--- src/rtl/sm_div_seq.sv ---
`default_nettype none
// ============================================================================
// Module      : sm_div_seq
// Description : Multi-cycle sign-magnitude restoring divider. Accepts an
//               operand pair on start_i and performs one restoring step per
//               clock, MSB of the dividend magnitude first. It returns a
//               sign-magnitude quotient and remainder with a one-cycle done
//               pulse and a divide-by-zero flag.
// Ports       : clk        - clock, rising edge
//               rst_n      - synchronous active-low reset
//               start_i    - request, sampled in IDLE or DONE
//               a_i, b_i   - dividend / divisor, sign-magnitude
//               busy_o     - division in progress
//               done_o     - one-cycle pulse, results valid
//               q_o, r_o   - quotient / remainder, sign-magnitude
//               div_zero_o - divisor magnitude was zero
// Options     : SM_DIV_EARLY_EXIT_EN - when defined, an operation with a zero
//               divisor magnitude or |a| < |b| finishes after one CALC cycle.
//               Results are identical either way.
// Revision    : 1.0 - initial release
// ============================================================================
module sm_div_seq #(
  parameter int WIDTH = 8
) (
  input  logic             clk,
  input  logic             rst_n,
  input  logic             start_i,
  input  logic [WIDTH-1:0] a_i,
  input  logic [WIDTH-1:0] b_i,
  output logic             busy_o,
  output logic             done_o,
  output logic [WIDTH-1:0] q_o,
  output logic [WIDTH-1:0] r_o,
  output logic             div_zero_o
);

  localparam int            M      = WIDTH - 1;
  localparam int            CW     = (M > 1) ? $clog2(M) : 1;
  localparam logic [CW-1:0] C_LAST = CW'(M - 1);

  typedef enum logic [1:0] {
    S_IDLE = 2'd0,
    S_CALC = 2'd1,
    S_DONE = 2'd2
  } state_e;

  state_e          state_q;
  // dvd_q starts as the dividend magnitude; each step shifts one dividend bit
  // out of the top and one quotient bit into the bottom, so after M steps it
  // holds the quotient magnitude.
  logic [M-1:0]    dvd_q;
  logic [M-1:0]    bmag_q;
  logic [M-1:0]    rem_q;
  logic [CW-1:0]   cnt_q;
  logic            sa_q;
  logic            sb_q;
`ifdef SM_DIV_EARLY_EXIT_EN
  logic            early_q;
`endif

  logic [M:0]      rem_sh_d;
  logic [M:0]      rem_d;
  logic            ge_d;
  logic [M-1:0]    dvd_d;
  logic [M-1:0]    qmag_d;
  logic [M:0]      rmag_d;
  logic            last_d;
  logic            bzero_d;

  always_comb begin
    rem_sh_d = {rem_q, dvd_q[M-1]};
    ge_d     = (rem_sh_d >= {1'b0, bmag_q});
    rem_d    = ge_d ? (rem_sh_d - {1'b0, bmag_q}) : rem_sh_d;
    dvd_d    = {dvd_q[M-2:0], ge_d};
    bzero_d  = (bmag_q == '0);
    qmag_d   = dvd_d;
    rmag_d   = rem_d;
    last_d   = (cnt_q == C_LAST);
`ifdef SM_DIV_EARLY_EXIT_EN
    // Shortcut results match what the full restoring run would produce:
    // zero divisor gives all-ones quotient, |a| < |b| gives zero quotient,
    // and in both cases the remainder is the dividend magnitude.
    if (early_q) begin
      qmag_d = {M{bzero_d}};
      rmag_d = {1'b0, dvd_q};
      last_d = 1'b1;
    end
`endif
  end

  always_ff @(posedge clk) begin
    if (!rst_n) begin
      state_q    <= S_IDLE;
      dvd_q      <= '0;
      bmag_q     <= '0;
      rem_q      <= '0;
      cnt_q      <= '0;
      sa_q       <= 1'b0;
      sb_q       <= 1'b0;
`ifdef SM_DIV_EARLY_EXIT_EN
      early_q    <= 1'b0;
`endif
      busy_o     <= 1'b0;
      done_o     <= 1'b0;
      q_o        <= '0;
      r_o        <= '0;
      div_zero_o <= 1'b0;
    end else begin
      done_o <= 1'b0;
      case (state_q)
        S_CALC: begin
          // start_i is deliberately ignored here.
          // The remainder after a step is always < 2^M, so the top bit of
          // rem_d can be dropped when storing it.
          rem_q <= rem_d[M-1:0];
          dvd_q <= dvd_d;
          cnt_q <= cnt_q + 1'b1;
          if (last_d) begin
            state_q    <= S_DONE;
            busy_o     <= 1'b0;
            done_o     <= 1'b1;
            // Zero magnitudes are forced positive: no negative zero output.
            q_o        <= {(sa_q ^ sb_q) & (|qmag_d), qmag_d};
            r_o        <= {sa_q & (|rmag_d), rmag_d[M-1:0]};
            div_zero_o <= bzero_d;
          end
        end
        default: begin
          // IDLE and DONE both accept a new request, giving back-to-back
          // operation with no idle gap.
          if (start_i) begin
            state_q <= S_CALC;
            busy_o  <= 1'b1;
            dvd_q   <= a_i[M-1:0];
            bmag_q  <= b_i[M-1:0];
            rem_q   <= '0;
            cnt_q   <= '0;
            sa_q    <= a_i[M];
            sb_q    <= b_i[M];
`ifdef SM_DIV_EARLY_EXIT_EN
            early_q <= (b_i[M-1:0] == '0) || (a_i[M-1:0] < b_i[M-1:0]);
`endif
          end else begin
            state_q <= S_IDLE;
          end
        end
      endcase
    end
  end

endmodule
`default_nettype wire

--- config.mk ---
export PLATFORM = asap7
export DESIGN_NAME = sm_div_seq
export DESIGN_NICKNAME = d
export VERILOG_FILES = /design/src/rtl/sm_div_seq.sv
export SDC_FILE = /design/constraint.sdc
export NUM_CORES = 1
export LEC_CHECK = 0
export ABC_AREA = 0
export ABC_CLOCK_PERIOD_IN_PS = 560
export BUFFER_PORTS_ARGS = -buffer_cell BUFx2_ASAP7_75t_R
export CORE_MARGIN = 2
export CORE_UTILIZATION = 50
export CORNER = WC
export CTS_CLUSTER_DIAMETER = 40
export DETAILED_ROUTE_END_ITERATION = 12
export PLACE_DENSITY = 0.75
export REMOVE_ABC_BUFFERS = 1
export SLEW_MARGIN = 30
export SYNTH_ARGS = -nofsm -noshare
export SYNTH_HDL_FRONTEND = slang
export SYNTH_SLANG_ARGS = --single-unit
--- constraint.sdc ---
# times in ps, capacitances in fF
create_clock -name clk -period 560 [get_ports clk]
set_input_delay 168 -clock clk [delete_from_list [all_inputs] [get_ports clk]]
set_output_delay 168 -clock clk [all_outputs]
set_load 2 [all_outputs]
==> impl_metrics.py <==
metrics = {
    "routing": {
        "totalWireLength_microns": 738,
        "ant_nets": 0,
        "dr.pass1.iters": 6,
        "vias": 2678,
        "drc_errors": 0,
        "via_per_inst": 6.564,
        "drt_iter0_drc": 93,
        "post_drt_wl_per_cell_microns": 1.809,
    },
    "cts": {
        "clock-sinks": 47,
        "clk_pin_slew_ps": 68,
        "cts_setup_buffers": 0,
        "cts_max_level": 2,
        "clk_path_buf_depth": 2,
        "cts_resized": 0,
        "root_buffer": "BUFx2",
        "cts_made_buffers": 5,
        "worst_skew_pair.late_latency_ps": 88,
        "cts_hold_buf": 0,
        "cts_tree": "done",
    },
    "layout": {
        "final_nets": 363,
        "multiInputGateArea_sq_um": 20.72,
        "fin_area_sq_um": 43.75,
        "final_util_pct": 57.18,
        "syn_to_final_growth_pct": 9.886,
        "drive_gt1_share_pct": 40.12,
        "ff_latch_area_sq_um": 13.71,
        "antenna_cells": 0,
        "fillers": 415,
    },
    "global_route": {
        "grt.total_usage_pct": 5.377,
        "grt-ovfl-total": 0,
        "grt_pass1_vias": 2483,
        "grt_max_degree": 20,
        "grt_pass1_wl_mm": 1.180,
    },
    "floorplanning": {
        "start_util_pct": 52.04,
        "die-area_sq_um": 167.0,
        "die_y_microns": 12.92,
        "io_pins": 38,
        "core_sq_um": 76.52,
        "chipWidth_microns": 12.92,
        "rows": 32,
    },
    "place": {
        "place_area_sq_um": 42.65,
        "hpwl_microns": 565.5,
        "io_buffers": 37,
        "gp_congestion": 0.5553,
    },
    "logic_synthesis": {
        "async_flop_share_pct": 0,
        "yosysSeqAreaShare_pct": 34.42,
        "yosys.area.top_type": "DFFHQNx1",
        "synthFlopType": "DFFHQNx1",
        "synth_cell_types": 38,
        "synth_seq_cells": 47,
        "yosysWarnings": 1,
        "synth.cells.most_frequent": "DFFHQNx1, INVx1, NAND2x1, BUFx2, OA211x2",
        "synth_area_leaders": "DFFHQNx1, OA211x2, NAND2x1, BUFx2, INVx1",
        "synth.top_cell.area_share_pct": 34.42,
        "synthCells": 317,
        "synth_area_sq_um": 39.82,
        "synth.most_common_cell": "DFFHQNx1",
        "postSynthAreaPerCell_sq_um": 0.1256,
    },
    "sta": {
        "maxSlewHeadroom_pct": 43.43,
        "fin_crit_sh_pct": 100.1,
        "worst_slack_ps": -0.5616,
        "max_freq_mhz": 1784,
        "skew_ps": 10.83,
        "min_period_ps": 560.6,
        "drv_slew": 0,
        "rsz0062_at_grt": "yes",
        "worstMarginPinSlew_ps": 181.0,
        "finalHoldViolCount": 0,
        "setup_viol": 1,
    },
    "setup_path": {
        "crit_required_ps": 647,
        "arrival_ps": 647,
        "startpoint_type": "flop",
        "worstPathMaxFanout": 3,
        "end_kind": "flop",
        "path_class": "flop to flop",
    },
    "job": {
        "drv_cap": 0,
    },
    "power_and_ir_drop": {
        "peakVddDrop_v": 0.001157,
        "power_density_nw_per_um2": 4234,
        "p_leak_uw": 0.5193,
    },
    "outcome": {
        "outcome": "complete, but fails checks",
        "violations": "setup timing",
    },
    "hold_path": {
        "min_path_type": "flop to flop",
    },
}
through the flow:
step           power, uW  worst slack, ps  TNS [ps]  hold WS, ps  std cells
6_report           185.3          -0.5616   -0.5616        75.97        408
5_1_grt            190.8           -17.25    -17.25        82.17        408
4_1_cts            184.3           0.8799         0        76.99        405
3_5_place_dp       140.4            7.903         0        78.51        397
3_3_place_gp       139.8            15.20         0        77.86        397
2_1_floorplan      129.2           -8.930    -8.930        75.55        275
cell type report:
cell class | instances | share of cell area (%)
clock buffers | 7 | 1.766
clock inverters | 1 | 0.2666
inverters | 48 | 4.865
multi-input cells | 180 | 47.35
flip-flops and latches | 47 | 31.32
well taps | 64 | 4.265
repair buffers | 61 | 10.16
critical path: stages, from the launching register on:
cell	delay, ps
DFFHQNx1	93
INVx1	19
AND2x2	36
FAx1	52
INVx1	39
MAJx2	52
AO211x2	36
AO221x1	45
XNOR2x2	47
AO21x1	35
OR5x1	64
AO32x1	45
kinds of logic after synthesis:
logic type,after synthesis,share of synthesized area [%]
fa+ha+maj,3,1.172
flops,47,34.42
simple gates,75,17.14
xor+xnor,10,4.064
compound gates,92,29.66
buf+inv,90,13.55
cells in the final DEF, fill, tap and decap left out, types with 2 or more instances in the layout:
master,synthesis,routed
AND2x2,6,6
AO22x1,5,5
AO221x2,2,2
AO221x1,2,2
BUFx2,36,66
XNOR2x2,7,7
BUFx10,0,2
OAI21x1,2,2
AND3x1,8,8
AO32x1,3,3
INVx1,46,46
OA211x2,30,30
MAJx2,2,2
AO211x2,4,4
INVx2,2,2
AND4x2,2,2
OR3x1,9,9
AO31x2,3,3
NAND2x1,37,37
DFFHQNx1,47,47
XOR2x2,2,2
OR2x2,3,3
AOI211x1,7,7
NOR2x1,5,5
NAND3x1,2,2
AOI21x1,10,10
OA21x2,4,4
AO21x1,16,16
flip-flops by register name, summed over array words and instances, names as in the netlist, 2 cells and up:
name     flops
bmag_q       7
cnt_q        3
dvd_q        7
q_o          8
r_o          8
rem_q        7
state_q      2
final timing paths:
path / start / end / slack (ps) / cells after the start
max: bmag_q[0] / r_o[7] / -0.6 / 11
min: busy_o / busy_o / 76 / 1
max reg2reg: bmag_q[0] / r_o[7] / -0.6 / 11
min reg2reg: busy_o / busy_o / 76 / 1
routing by layer:
layer  vias up  global-route usage (%)  routed length [microns]
M1        1102                       -                        -
M2        1422                   12.46                      304
M3         128                   10.13                      334
M4          26                   1.507                       65
M5           0                   2.132                       33
M6           0                       0                        0
M7           -                       0                        0
power breakdown:
part | total [uW] | switching, uW | internal [uW]
Clock | 46.9 | 26.7 | 20.2
Combinational | 52.6 | 25.8 | 26.4
Sequential | 85.8 | 3.46 | 82.2
Power figures use the tool's default switching activity.
